### src/rtl/vga_timing_pkg.sv
// Shared VGA 800x600@60 timing constants and horizontal phase encoding.
package vga_timing_pkg;

  localparam int unsigned H_ACTIVE_DEF = 800;
  localparam int unsigned H_FRONT_DEF  = 40;
  localparam int unsigned H_SYNC_DEF   = 128;
  localparam int unsigned H_BACK_DEF   = 88;

  localparam int unsigned V_ACTIVE_DEF = 600;
  localparam int unsigned V_FRONT_DEF  = 1;
  localparam int unsigned V_SYNC_DEF   = 4;
  localparam int unsigned V_BACK_DEF   = 23;

  typedef enum logic [1:0] {
    PH_ACTIVE = 2'd0,
    PH_FRONT  = 2'd1,
    PH_SYNC   = 2'd2,
    PH_BACK   = 2'd3
  } h_phase_e;

  function automatic int unsigned h_total_def();
    return H_ACTIVE_DEF + H_FRONT_DEF + H_SYNC_DEF + H_BACK_DEF;
  endfunction

  function automatic int unsigned v_total_def();
    return V_ACTIVE_DEF + V_FRONT_DEF + V_SYNC_DEF + V_BACK_DEF;
  endfunction

endpackage

### src/rtl/horizontal_timing_gen_if.sv
// Horizontal timing bus: pixel enable in, count/sync/blank/phase/tick out.
interface horizontal_timing_gen_if #(
  parameter int unsigned CNT_W = 11
);
  logic             PIX_EN;
  logic [CNT_W-1:0] H_COUNT;
  logic             ACTIVE_LOW_HSYNC;
  logic             ACTIVE_LOW_HBLANK;
  logic [1:0]       H_PHASE;
  logic             LINE_TICK;

  modport master (
    input  PIX_EN,
    output H_COUNT,
    output ACTIVE_LOW_HSYNC,
    output ACTIVE_LOW_HBLANK,
    output H_PHASE,
    output LINE_TICK
  );

  modport slave (
    output PIX_EN,
    input  H_COUNT,
    input  ACTIVE_LOW_HSYNC,
    input  ACTIVE_LOW_HBLANK,
    input  H_PHASE,
    input  LINE_TICK
  );
endinterface

### src/rtl/h_phase_fsm.sv
// Next-count decode and registered line-phase state, advancing on enabled cycles.
module h_phase_fsm
  import vga_timing_pkg::*;
#(
  parameter int unsigned CNT_W    = 11,
  parameter int unsigned H_ACTIVE = H_ACTIVE_DEF,
  parameter int unsigned H_FRONT  = H_FRONT_DEF,
  parameter int unsigned H_SYNC   = H_SYNC_DEF,
  parameter int unsigned H_BACK   = H_BACK_DEF
) (
  input  logic             clk_i,
  input  logic             rst_ni,
  input  logic             en_i,
  input  logic [CNT_W-1:0] count_i,
  output logic [CNT_W-1:0] count_next_o,
  output h_phase_e         phase_o
);

  localparam int unsigned HTotal = H_ACTIVE + H_FRONT + H_SYNC + H_BACK;
  localparam int unsigned SFront = H_ACTIVE;
  localparam int unsigned SSync  = SFront + H_FRONT;
  localparam int unsigned SBack  = SSync + H_SYNC;

  localparam logic [CNT_W-1:0] LastCnt = CNT_W'(HTotal - 1);
  localparam logic [CNT_W-1:0] FrontCnt = CNT_W'(SFront);
  localparam logic [CNT_W-1:0] SyncCnt  = CNT_W'(SSync);
  localparam logic [CNT_W-1:0] BackCnt  = CNT_W'(SBack);

  h_phase_e phase_q, phase_d;

  always_comb begin
    count_next_o = count_i;
    if (en_i) begin
      count_next_o = (count_i == LastCnt) ? '0 : count_i + 1'b1;
    end
  end

  // Zero-length porches collapse their start onto the next boundary, so skip straight past them.
  always_comb begin
    phase_d = phase_q;
    if (en_i) begin
      unique case (phase_q)
        PH_ACTIVE: begin
          if (count_next_o == FrontCnt) phase_d = (H_FRONT == 0) ? PH_SYNC : PH_FRONT;
        end
        PH_FRONT: begin
          if (count_next_o == SyncCnt) phase_d = PH_SYNC;
        end
        PH_SYNC: begin
          if (count_next_o == '0) phase_d = PH_ACTIVE;
          else if (H_BACK != 0 && count_next_o == BackCnt) phase_d = PH_BACK;
        end
        PH_BACK: begin
          if (count_next_o == '0) phase_d = PH_ACTIVE;
        end
        default: phase_d = PH_ACTIVE;
      endcase
    end
  end

  always_ff @(posedge clk_i) begin
    if (!rst_ni) phase_q <= PH_ACTIVE;
    else         phase_q <= phase_d;
  end

  assign phase_o = phase_q;

endmodule

### src/rtl/horizontal_timing_gen.sv
// Horizontal pixel counter with registered sync/blank/tick flags aligned to the presented count.
module horizontal_timing_gen
  import vga_timing_pkg::*;
#(
  parameter int unsigned H_ACTIVE = H_ACTIVE_DEF,
  parameter int unsigned H_FRONT  = H_FRONT_DEF,
  parameter int unsigned H_SYNC   = H_SYNC_DEF,
  parameter int unsigned H_BACK   = H_BACK_DEF,
  parameter int unsigned CNT_W    = 11
) (
  input  logic                    CLK_IN,
  input  logic                    RST_N,
  horizontal_timing_gen_if.master bus
);

  localparam int unsigned HTotal = H_ACTIVE + H_FRONT + H_SYNC + H_BACK;
  localparam int unsigned SSync  = H_ACTIVE + H_FRONT;
  localparam int unsigned SBack  = SSync + H_SYNC;

  localparam logic [CNT_W-1:0] LastCnt   = CNT_W'(HTotal - 1);
  localparam logic [CNT_W-1:0] ActiveCnt = CNT_W'(H_ACTIVE);
  localparam logic [CNT_W-1:0] SyncCnt   = CNT_W'(SSync);
  localparam logic [CNT_W-1:0] BackCnt   = CNT_W'(SBack);

  logic [CNT_W-1:0] count_q, count_d;
  logic             hsync_n_q, hblank_n_q, tick_q;
  h_phase_e         phase;

  h_phase_fsm #(
    .CNT_W    (CNT_W),
    .H_ACTIVE (H_ACTIVE),
    .H_FRONT  (H_FRONT),
    .H_SYNC   (H_SYNC),
    .H_BACK   (H_BACK)
  ) u_phase (
    .clk_i        (CLK_IN),
    .rst_ni       (RST_N),
    .en_i         (bus.PIX_EN),
    .count_i      (count_q),
    .count_next_o (count_d),
    .phase_o      (phase)
  );

  // Flags decode count_d so they land in the same cycle as the count they describe.
  always_ff @(posedge CLK_IN) begin
    if (!RST_N) begin
      count_q    <= '0;
      hsync_n_q  <= 1'b1;
      hblank_n_q <= 1'b1;
      tick_q     <= 1'b0;
    end else begin
      count_q    <= count_d;
      hblank_n_q <= !(count_d >= ActiveCnt);
      hsync_n_q  <= !((count_d >= SyncCnt) && (count_d < BackCnt));
      tick_q     <= (count_d == LastCnt);
    end
  end

  assign bus.H_COUNT           = count_q;
  assign bus.ACTIVE_LOW_HSYNC  = hsync_n_q;
  assign bus.ACTIVE_LOW_HBLANK = hblank_n_q;
  assign bus.H_PHASE           = phase;
  assign bus.LINE_TICK         = tick_q;

endmodule

### src/flat_wrapper.sv
// flat-port wrapper written by rule: the top's interface ports become plain ports
module horizontal_timing_gen_flat import vga_timing_pkg::*;
#(
  parameter int unsigned H_ACTIVE = H_ACTIVE_DEF,
  parameter int unsigned H_FRONT  = H_FRONT_DEF,
  parameter int unsigned H_SYNC   = H_SYNC_DEF,
  parameter int unsigned H_BACK   = H_BACK_DEF,
  parameter int unsigned CNT_W    = 11
)
  (CLK_IN, RST_N, bus_PIX_EN, bus_H_COUNT, bus_ACTIVE_LOW_HSYNC, bus_ACTIVE_LOW_HBLANK, bus_H_PHASE, bus_LINE_TICK);
  horizontal_timing_gen_if #(.CNT_W(CNT_W)) bus_i ();
  input  logic CLK_IN;
  input  logic RST_N;
  input wire logic [$bits(bus_i.PIX_EN)-1:0] bus_PIX_EN;
  output wire logic [$bits(bus_i.H_COUNT)-1:0] bus_H_COUNT;
  output wire logic [$bits(bus_i.ACTIVE_LOW_HSYNC)-1:0] bus_ACTIVE_LOW_HSYNC;
  output wire logic [$bits(bus_i.ACTIVE_LOW_HBLANK)-1:0] bus_ACTIVE_LOW_HBLANK;
  output wire logic [$bits(bus_i.H_PHASE)-1:0] bus_H_PHASE;
  output wire logic [$bits(bus_i.LINE_TICK)-1:0] bus_LINE_TICK;
  assign bus_i.PIX_EN = bus_PIX_EN;
  assign bus_H_COUNT = bus_i.H_COUNT;
  assign bus_ACTIVE_LOW_HSYNC = bus_i.ACTIVE_LOW_HSYNC;
  assign bus_ACTIVE_LOW_HBLANK = bus_i.ACTIVE_LOW_HBLANK;
  assign bus_H_PHASE = bus_i.H_PHASE;
  assign bus_LINE_TICK = bus_i.LINE_TICK;
  horizontal_timing_gen #(.H_ACTIVE(H_ACTIVE), .H_FRONT(H_FRONT), .H_SYNC(H_SYNC), .H_BACK(H_BACK), .CNT_W(CNT_W)) u_core (.CLK_IN(CLK_IN), .RST_N(RST_N), .bus(bus_i));
endmodule
### config.mk
export PLATFORM = asap7
export DESIGN_NAME = horizontal_timing_gen_flat
export DESIGN_NICKNAME = d
export VERILOG_FILES = /design/src/rtl/vga_timing_pkg.sv /design/src/rtl/horizontal_timing_gen_if.sv /design/src/rtl/h_phase_fsm.sv /design/src/rtl/horizontal_timing_gen.sv /design/src/flat_wrapper.sv
export SDC_FILE = /design/constraint.sdc
export NUM_CORES = 1
export LEC_CHECK = 0
export BUFFER_PORTS_ARGS = -buffer_cell BUFx2_ASAP7_75t_R
export CORE_MARGIN = 1
export CORE_UTILIZATION = 40
export CORNER = TC
export CTS_CLUSTER_DIAMETER = 40
export DETAILED_ROUTE_END_ITERATION = 12
export GPL_TIMING_DRIVEN = 0
export PLACE_DENSITY = 0.64
export SETUP_SLACK_MARGIN = 5.0
export SKIP_LAST_GASP = 1
export SLEW_MARGIN = 20
export SYNTH_ARGS = -nofsm -noshare
export SYNTH_HDL_FRONTEND = slang
export SYNTH_SLANG_ARGS = --single-unit
### constraint.sdc
# times in ps, capacitances in fF
create_clock -name CLK_IN -period 380 [get_ports CLK_IN]
set_input_delay 57 -clock CLK_IN [delete_from_list [all_inputs] [get_ports CLK_IN]]
set_output_delay 57 -clock CLK_IN [all_outputs]
set_load 0.5 [all_outputs]
==> results.py, run 1 <==
metrics = {
    "worst_setup_path": {
        "worstSetupPathType": "register to register",
        "cp.depth": 8,
        "crit_buf_inv": 0,
        "cpLargestDelayFamily": "simple AND/OR/NAND/NOR gates",
        "crit_top_cell": "AND4x2",
        "cp_slowest_cell": "DFFHQNx1",
        "cp-end-kind": "register",
        "worstRegToRegCells": 8,
        "slowest_delay_ps": 78,
        "crit_start": "u_core.bus.H_COUNT[7]",
        "crit_path_max_fanout": 6,
        "rr_startpoint": "u_core.bus.H_COUNT[7]",
        "cp-start-kind": "register",
        "cp.required_ps": 423,
        "crit_chain": "AND4x2 -> AO32x1 -> AND4x2 -> AOI211x1 -> OR5x1 -> AND3x1 -> OA211x2 -> AO21x2",
        "r2r_end": "u_core.u_phase.phase_o[0]",
        "cp.arrival_ps": 391,
        "reg2reg_slack_ps": 33,
    },
    "timing": {
        "layout_min_cycle_time_ps": 347.5,
        "slew_headroom": 0.8171,
        "max_freq_mhz": 2878,
        "rsz0062_at_grt": "false",
        "maxSlewViolCount": 0,
        "tns_ps": 0,
        "period_share": 0.9145,
        "clock_skew_ps": 3.686,
        "tightest_slew_ps": 58.52,
        "setup_viol_count_final": 0,
        "hold_viol_final": 0,
    },
    "final_layout": {
        "final_cell_count_no_fill": 188,
        "final_area_sq_um": 17.83,
        "diodes": 0,
        "final_cell_mix": "BUFx2 (24), INVx1 (18), DFFHQNx1 (16)",
        "synthToLayoutAreaGrowth_pct": 19.67,
        "mostFrequentLayoutCell": "BUFx2",
        "drive_gt1_frac": 0.4306,
        "nets": 148,
        "fillCellCount": 201,
    },
    "place": {
        "port_buffers": 18,
        "dp.cells": 184,
        "place_area_sq_um": 17.50,
        "place_congestion": 0.4809,
        "hpwlAfterDp_microns": 226.6,
    },
    "yosys": {
        "yosysUniqueCellTypes": 29,
        "yosysWarnings": 1,
        "synth_area_sq_um": 14.90,
        "synth_fp_nets": 125,
        "synth.yosys.seq_area_share": 0.3131,
        "synth_seq_cells": 16,
        "yosys.area.top_type": "DFFHQNx1",
        "yosys.area.top_type_share": 0.3131,
        "avgSynthCellArea_sq_um": 0.1221,
        "synth.area.top_cells": "DFFHQNx1 (31%), XNOR2x2 (7.5%), AND2x2 (6.5%)",
        "synth_cells": 122,
    },
    "clock_tree": {
        "cts_sinks": 16,
        "cts-root-buf": "BUFx2",
        "numCtsBuffers": 3,
        "clkTransAtPathRegs_ps": 31,
        "postCtsSetupRepairBufs": 0,
        "clk_path_buf_depth": 2,
        "cts_tree": "done",
        "htree_levels": 1,
        "insertion_delay_ps": 45,
        "ctsResizeCount": 0,
        "ctsHoldBuffers": 0,
    },
    "pwr": {
        "vdd_drop_max_uv": 1415,
        "p_leak_nw": 17.98,
        "power_density_nw_per_um2": 4935,
    },
    "routing": {
        "wl_per_cell_microns": 1.516,
        "vias": 1113,
        "routed_wirelength_microns": 285,
        "drc": 0,
        "drtPass1Iterations": 2,
        "drt-initial-drc-count": 20,
        "ant_nets": 0,
        "routed_via_density": 5.920,
    },
    "min_path": {
        "hp-start": "RST_N",
        "worst_hold_path.endpoint": "u_core.bus.H_COUNT[7]",
        "hp-class": "primary input to register",
        "holdPathStages": 2,
    },
    "floorplan": {
        "die_area_sq_um": 65.66,
        "design.core.area_sq_um": 35.93,
        "rows": 22,
        "io_pins": 19,
        "initial_core_util": 0.4148,
        "die_w_microns": 8.103,
        "die_h_microns": 8.103,
    },
    "grt": {
        "grt_use_total": 0.05632,
        "overflow": 0,
        "grt_max_degree": 11,
        "first_global_vias": 1048,
        "grt_pass1_wl_microns": 469,
    },
    "run": {
        "drv_cap": 0,
    },
    "outcome": {
        "status": "finished clean",
    },
}
registers in the layout, summed over array words and instances, names as in the netlist:
name / count
u_core.bus.ACTIVE_LOW_HBLANK: 1
u_core.bus.ACTIVE_LOW_HSYNC: 1
u_core.bus.H_COUNT: 11
u_core.bus.LINE_TICK: 1
u_core.u_phase.phase_o: 2
worst max path at each step:
stage	end	slack, ps
after floorplan	u_core.u_phase.phase_o[0]	57
after global placement	u_core.u_phase.phase_o[1]	21
after detailed placement	u_core.u_phase.phase_o[1]	21
after CTS	u_core.u_phase.phase_o[0]	33
after global routing	u_core.u_phase.phase_o[0]	27
final	u_core.u_phase.phase_o[0]	33
synth_stat cells:
master and count:
INVx1 18, DFFHQNx1 16, AND2x2 11, AND3x1 8, NOR2x1 7, XNOR2x2 7
AO21x1 6, OA21x2 6, AND4x1 4, OR3x1 4, BUFx2 3, OAI21x1 3
OR4x1 3, AND4x2 2, AND5x1 2, AO31x2 2, AOI21x1 2, BUFx6f 2
INVx2 2, NAND2x1 2, OA211x2 2, OR2x2 2, OR5x1 2, AO21x2 1
AO32x1 1, AOI211x1 1, NAND3x1 1, NOR3x1 1, XNOR2x1 1
cell families after synthesis:
kind of cell | after synthesis | share of synthesized area
and+or+nand+nor | 49 | 0.3160
xor gates and xnor gates | 8 | 0.08708
buffers and inverters | 25 | 0.09491
DFF | 16 | 0.3131
AOI/OAI and AO/OA | 24 | 0.1888
layout make-up:
type / count / area (sq um) / share of cell area
clock buffers: 4 / 0.3353 / 0.01881
inverters: 20 / 0.9040 / 0.05070
plain buffers: 5 / 0.5103 / 0.02862
well taps: 44 / 1.283 / 0.07195
repair buffers: 18 / 1.312 / 0.07359
flip-flops and latches: 16 / 4.666 / 0.2617
multi-input cells: 81 / 8.821 / 0.4947
per-stage QoR:
step | setup slack (ps) | hold WS (ps) | total power [W] | util
final | 32.51 | 33.85 | 0.00008800 | 0.4963
after global routing | 26.61 | 32.31 | 0.00009038 | 0.4963
after detailed placement | 20.57 | 85.66 | 0.00006053 | 0.4870
after floorplan | 56.86 | 64.99 | 0.00005843 | -
after global placement | 21.03 | 85.36 | 0.00006043 | 0.4870
after CTS | 32.96 | 33.73 | 0.00008821 | 0.4963
routing by layer:
metal	wire length, microns	GRT usage
M7	0	0
M6	0	0
M3	140	0.1115
M5	9	0.02359
M4	21	0.02372
M2	114	0.1172
power by group:
| group | switching [W] | internal (W) | total (W) |
|---|---|---|---|
| Sequential | 0.000000949 | 0.0000503 | 0.0000512 |
| Clock | 0.0000167 | 0.0000129 | 0.0000296 |
| Combinational | 0.00000344 | 0.00000367 | 0.00000712 |
Power figures use the tool's default switching activity.
==> inputs of run 2 (changes only) <==
--- a/config.mk
+++ b/config.mk
@@ -12,7 +12,7 @@
 export CTS_CLUSTER_DIAMETER = 40
 export DETAILED_ROUTE_END_ITERATION = 12
 export GPL_TIMING_DRIVEN = 0
-export PLACE_DENSITY = 0.64
+export PLACE_DENSITY_LB_ADDON = 0.05
 export SETUP_SLACK_MARGIN = 5.0
 export SKIP_LAST_GASP = 1
 export SLEW_MARGIN = 20
==> run 2 against run 1 <==
  * Highest routed layer unchanged
  * First-iteration DRC count rose by 110%
  * Final area did not move
  * Die area did not move
  * Via count fell by 2.6%
  * Non-clock buffer count did not move
  * Maximum frequency rose by 1.3%
==> results.py, run 2 (synthesis gave the netlist of run 1 again) <==
metrics = {
    "run": {
        "drv_cap": 0,
    },
    "pwr": {
        "switchingPower_w": 0.00002057,
        "p_comb_frac": 0.081,
        "vdd_drop_max_uv": 1714,
        "p_leak_nw": 17.98,
        "p_seq_frac": 0.586,
        "power_density_nw_per_um2": 4907,
        "intPower_w": 0.00006690,
        "swShare": 0.2351,
        "clkPwrFrac": 0.333,
        "finalPower_w": 0.00008749,
    },
    "floorplan": {
        "design.core.area_sq_um": 35.93,
        "rows": 22,
        "initial_core_util": 0.4148,
        "io_pins": 19,
        "die_h_microns": 8.103,
        "die_area_sq_um": 65.66,
        "die_w_microns": 8.103,
    },
    "grt": {
        "overflow": 0,
        "grt_max_degree": 11,
        "grt_pass1_wl_microns": 469,
        "first_global_vias": 1052,
        "grt_use_total": 0.05548,
    },
    "timing": {
        "slew_headroom": 0.8124,
        "setup_viol_count_final": 0,
        "max_freq_mhz": 2915,
        "period_share": 0.9027,
        "hold_viol_final": 0,
        "clock_skew_ps": 4.866,
        "tightest_slew_ps": 60.03,
        "holdWs_ps": 36.82,
        "rsz0062_at_grt": "false",
        "tns_ps": 0,
        "maxSlewViolCount": 0,
        "layout_min_cycle_time_ps": 343.0,
    },
    "routing": {
        "m4_length_microns": 23,
        "wl_per_cell_microns": 1.505,
        "ant_nets": 0,
        "routed_via_density": 5.766,
        "routed_wirelength_microns": 283,
        "wl_m3_microns": 132,
        "drt-initial-drc-count": 41,
        "drc": 0,
        "vias": 1084,
        "drtPass1Iterations": 2,
        "drt-m2-wl_microns": 120,
    },
    "clock_tree": {
        "ctsResizeCount": 0,
        "numCtsBuffers": 3,
        "insertion_delay_ps": 45,
        "ctsHoldBuffers": 0,
        "htree_levels": 1,
        "cts-root-buf": "BUFx2",
        "cts_tree": "done",
        "postCtsSetupRepairBufs": 0,
        "clk_path_buf_depth": 2,
        "clkTransAtPathRegs_ps": 28,
        "cts_sinks": 16,
    },
    "place": {
        "hpwlAfterDp_microns": 223.5,
        "place_area_sq_um": 17.50,
        "dp.cells": 184,
        "place_congestion": 0.4753,
        "port_buffers": 18,
    },
    "final_layout": {
        "final_cell_count_no_fill": 188,
        "drive_gt1_frac": 0.4306,
        "nets": 148,
        "synthToLayoutAreaGrowth_pct": 19.67,
        "mostFrequentLayoutCell": "BUFx2",
        "largest_reg_flops": 11,
        "diodes": 0,
        "final_cell_mix": "BUFx2 (24), INVx1 (18), DFFHQNx1 (16)",
        "final_area_sq_um": 17.83,
    },
    "worst_setup_path": {
        "cp.required_ps": 424,
        "worstSetupPathType": "register to register",
        "crit_path_max_fanout": 6,
        "cp-start-kind": "register",
        "cp.arrival_ps": 387,
        "cp-end-kind": "register",
    },
    "min_path": {
        "hp-class": "primary input to register",
    },
    "outcome": {
        "status": "finished clean",
    },
}
-- run 2: per-layer routing --
metal / vias up / global-route usage / share of wire
M7: - / 0 / 0
M6: 0 / 0 / 0
M5: 0 / 0.01180 / 0.021
M4: 10 / 0.02747 / 0.081
M3: 44 / 0.1086 / 0.47
M2: 572 / 0.1232 / 0.42
M1: 458 / - / -
-- run 2: layout make-up --
type / instances / area [sq um]
Fill cell: 197 / 18.09
Multi-Input combinational cell: 81 / 8.821
Sequential cell: 16 / 4.666
Timing Repair Buffer: 18 / 1.312
Tap cell: 44 / 1.283
Inverter: 20 / 0.9040
Buffer: 5 / 0.5103
Clock buffer: 4 / 0.3353
-- run 2: power groups by stage --
stage          registers (W)    logic, W  clock network, W
2_1_floorplan      0.0000533  0.00000511                 0
3_3_place_gp       0.0000534  0.00000706                 0
3_5_place_dp       0.0000534  0.00000706                 0
4_1_cts            0.0000512  0.00000710         0.0000298
5_1_grt            0.0000513  0.00000742         0.0000317
6_report           0.0000513  0.00000707         0.0000291
-- run 2: path summary, 6_finish.rpt --
kind	startpoint	endpoint	slack, ps	cells past startpoint
setup reg to reg	u_core.bus.H_COUNT[7]	u_core.u_phase.phase_o[0]	37	8
hold / removal	RST_N	u_core.bus.H_COUNT[7]	37	2
hold reg to reg	u_core.u_phase.phase_o[1]	u_core.u_phase.phase_o[1]	86	2
setup / recovery	u_core.bus.H_COUNT[7]	u_core.u_phase.phase_o[0]	37	8
-- run 2: critical path, cell delays in order, from the launching register on --
cell      delay, ps
DFFHQNx1         78
AND4x2           52
AO32x1           26
AND4x2           43
AOI211x1         16
OR5x1            48
AND3x1           18
OA211x2          35
AO21x2           25
-- run 2: metrics by stage --
| stage | worst slack, ps | util |
|---|---|---|
| finish | 36.96 | 0.4963 |
| global route | 29.87 | 0.4963 |
| floorplan | 56.86 | - |
| CTS | 37.25 | 0.4963 |
| detailed placement | 18.95 | 0.4870 |
| global placement | 19.31 | 0.4870 |
==> inputs of run 3 (changes only) <==
--- a/config.mk
+++ b/config.mk
@@ -5,14 +5,14 @@
 export SDC_FILE = /design/constraint.sdc
 export NUM_CORES = 1
 export LEC_CHECK = 0
+export ABC_AREA = 1
 export BUFFER_PORTS_ARGS = -buffer_cell BUFx2_ASAP7_75t_R
-export CORE_MARGIN = 1
 export CORE_UTILIZATION = 40
 export CORNER = TC
 export CTS_CLUSTER_DIAMETER = 40
 export DETAILED_ROUTE_END_ITERATION = 12
 export GPL_TIMING_DRIVEN = 0
-export PLACE_DENSITY_LB_ADDON = 0.05
+export PLACE_DENSITY = 0.65
 export SETUP_SLACK_MARGIN = 5.0
 export SKIP_LAST_GASP = 1
 export SLEW_MARGIN = 20
==> run 3 against run 2 <==
  * Sequential power is 4.1% higher
  * Synthesized cell count is 27% higher
  * Critical path depth rose by 4
  * Power increased by 18%
  * Count of clock-buffer cells in the layout stayed put
  * Non-clock buffer count fell by 3
  * Synthesized area up 28%
  * Hold slack improved by 0.18 ps
  * Critical endpoint unchanged
==> results.py, run 3 <==
metrics = {
    "clock_tree": {
        "cts-root-buf": "BUFx2",
        "clk_path_buf_depth": 2,
        "insertion_delay_ps": 45,
        "cts_sinks": 16,
        "htree_levels": 1,
        "postCtsSetupRepairBufs": 0,
        "numCtsBuffers": 3,
        "ctsHoldBuffers": 0,
        "clkTransAtPathRegs_ps": 31,
        "cts_tree": "done",
        "ctsResizeCount": 0,
    },
    "place": {
        "place_congestion": 0.4972,
        "hpwlAfterDp_microns": 266.6,
        "place_area_sq_um": 21.65,
        "port_buffers": 16,
    },
    "grt": {
        "overflow": 0,
        "first_global_vias": 1265,
        "grt_max_degree": 11,
        "grt_use_total": 0.05261,
        "grt_pass1_wl_microns": 532,
    },
    "timing": {
        "clock_skew_ps": 3.783,
        "tns_ps": 0,
        "maxSlewViolCount": 0,
        "rsz0062_at_grt": "false",
        "max_freq_mhz": 2864,
        "hold_viol_final": 0,
        "slew_headroom": 0.7126,
        "setup_viol_count_final": 0,
        "layout_min_cycle_time_ps": 349.2,
        "tightest_slew_ps": 91.98,
        "period_share": 0.9189,
    },
    "yosys": {
        "synth_cells": 155,
        "avgSynthCellArea_sq_um": 0.1228,
        "synth_fp_nets": 158,
        "yosysMostFrequentCell": "NOR2x1",
        "yosys.area.top_type_share": 0.2452,
        "yosysWarnings": 1,
        "synth_common_cells": "NOR2x1 (23), DFFHQNx1 (16), INVx1 (16)",
        "synth_seq_cells": 16,
        "yosysUniqueCellTypes": 26,
        "asyncSetResetFlopFracSynth": 0,
        "synth.yosys.seq_area_share": 0.2452,
        "yosys.area.top_type": "DFFHQNx1",
        "synth_ff_type": "DFFHQNx1",
        "synth.area.top_cells": "DFFHQNx1 (25%), NOR2x1 (11%), OAI21x1 (8.6%)",
        "synth_area_sq_um": 19.03,
    },
    "routing": {
        "routed_wirelength_microns": 309,
        "vias": 1245,
        "drt-initial-drc-count": 16,
        "ant_nets": 0,
        "wl_per_cell_microns": 1.373,
        "drtPass1Iterations": 2,
        "routed_via_density": 5.533,
        "drc": 0,
    },
    "pwr": {
        "p_seq_frac": 0.516,
        "swShare": 0.3014,
        "switchingPower_w": 0.00003117,
        "power_density_nw_per_um2": 4704,
        "p_leak_nw": 20.42,
        "vdd_drop_max_uv": 973.4,
        "intPower_w": 0.00007222,
        "clkPwrFrac": 0.287,
        "p_comb_frac": 0.197,
    },
    "run": {
        "drv_cap": 0,
    },
    "worst_setup_path": {
        "cp.arrival_ps": 386,
        "cp.required_ps": 417,
        "cp-start-kind": "register",
        "crit_path_max_fanout": 10,
        "cp-end-kind": "register",
        "worstSetupPathType": "register to register",
    },
    "outcome": {
        "status": "finished clean",
    },
    "final_layout": {
        "largest_reg_flops": 11,
        "synthToLayoutAreaGrowth_pct": 15.55,
        "mostFrequentLayoutCell": "NOR2x1",
        "final_cell_mix": "NOR2x1 (23), BUFx2 (20), INVx1 (16), DFFHQNx1 (16), OAI21x1 (14)",
        "diodes": 0,
        "drive_gt1_frac": 0.3486,
        "nets": 179,
        "final_area_sq_um": 21.99,
    },
    "floorplan": {
        "die_w_microns": 8.896,
        "die_h_microns": 8.896,
        "rows": 25,
        "io_pins": 19,
        "die_area_sq_um": 79.14,
        "initial_core_util": 0.4110,
        "design.core.area_sq_um": 46.29,
    },
    "min_path": {
        "hp-class": "primary input to register",
    },
}
[run 3: per-layer routing]
layer  vias up  wire [microns]  global-route usage
M7           -               0                   0
M6           0               0                   0
M5           0               8             0.01550
M4          12              20             0.02114
M3          34             154              0.1090
M2         668             125              0.1088
M1         531               -                   -
[run 3: final cells by class]
| type | instances | area, sq um |
|---|---|---|
| Multi-Input combinational cell | 111 | 12.70 |
| Inverter | 24 | 1.181 |
| Sequential cell | 16 | 4.666 |
| Timing Repair Buffer | 16 | 1.166 |
| Buffer | 4 | 0.4811 |
| Fill cell | 254 | 24.30 |
| Clock buffer | 4 | 0.3353 |
| Tap cell | 50 | 1.458 |
[run 3: logic make-up after synthesis]
group,after synthesis,share of synthesized area
AO/OA/AOI/OAI,26,0.1517
XOR/XNOR,3,0.02529
buffers and inverters,28,0.08736
flip-flops,16,0.2452
AND/OR/NAND/NOR,82,0.4904
[run 3: power groups by stage]
stage | Sequential (W) | Combinational [W] | Clock [W]
CTS | 0.0000534 | 0.0000206 | 0.0000299
finish | 0.0000534 | 0.0000203 | 0.0000297
global placement | 0.0000555 | 0.0000202 | 0
global route | 0.0000535 | 0.0000215 | 0.0000313
floorplan | 0.0000554 | 0.0000178 | 0
detailed placement | 0.0000556 | 0.0000205 | 0
[run 3: worst paths after layout]
kind	cells after the start	start	slack [ps]	to
setup / recovery	12	u_core.bus.H_COUNT[0]	31	u_core.u_phase.phase_o[0]
hold / removal	2	RST_N	37	u_core.bus.H_COUNT[1]
setup reg to reg	12	u_core.bus.H_COUNT[0]	31	u_core.u_phase.phase_o[0]
hold reg to reg	3	u_core.u_phase.phase_o[1]	76	u_core.u_phase.phase_o[1]
[run 3: worst max-delay path, cell delays in order, from the launching register on]
cell and delay (ps):
DFFHQNx1 78, NOR2x2 29, NAND3x1 26, BUFx6f 30, OAI21x1 15, NAND2x2 27, INVx3 11, NAND3x1 23
NOR3x1 24, OAI21x1 27, NOR2x1 17, AND2x4 21, NOR2x2 9
[run 3: stage by stage]
stage               hold slack, ps    util   power (W)  cells  setup WS [ps]
finish                       37.01  0.4750   0.0001034    225          30.81
global route                 36.18  0.4750   0.0001062    225          15.07
CTS                          37.26  0.4750   0.0001039    225          29.93
detailed placement           76.92  0.4677  0.00007610    221          26.98
global placement             76.38  0.4677  0.00007574    221          31.05
floorplan                    74.49       -  0.00007316    155          49.68
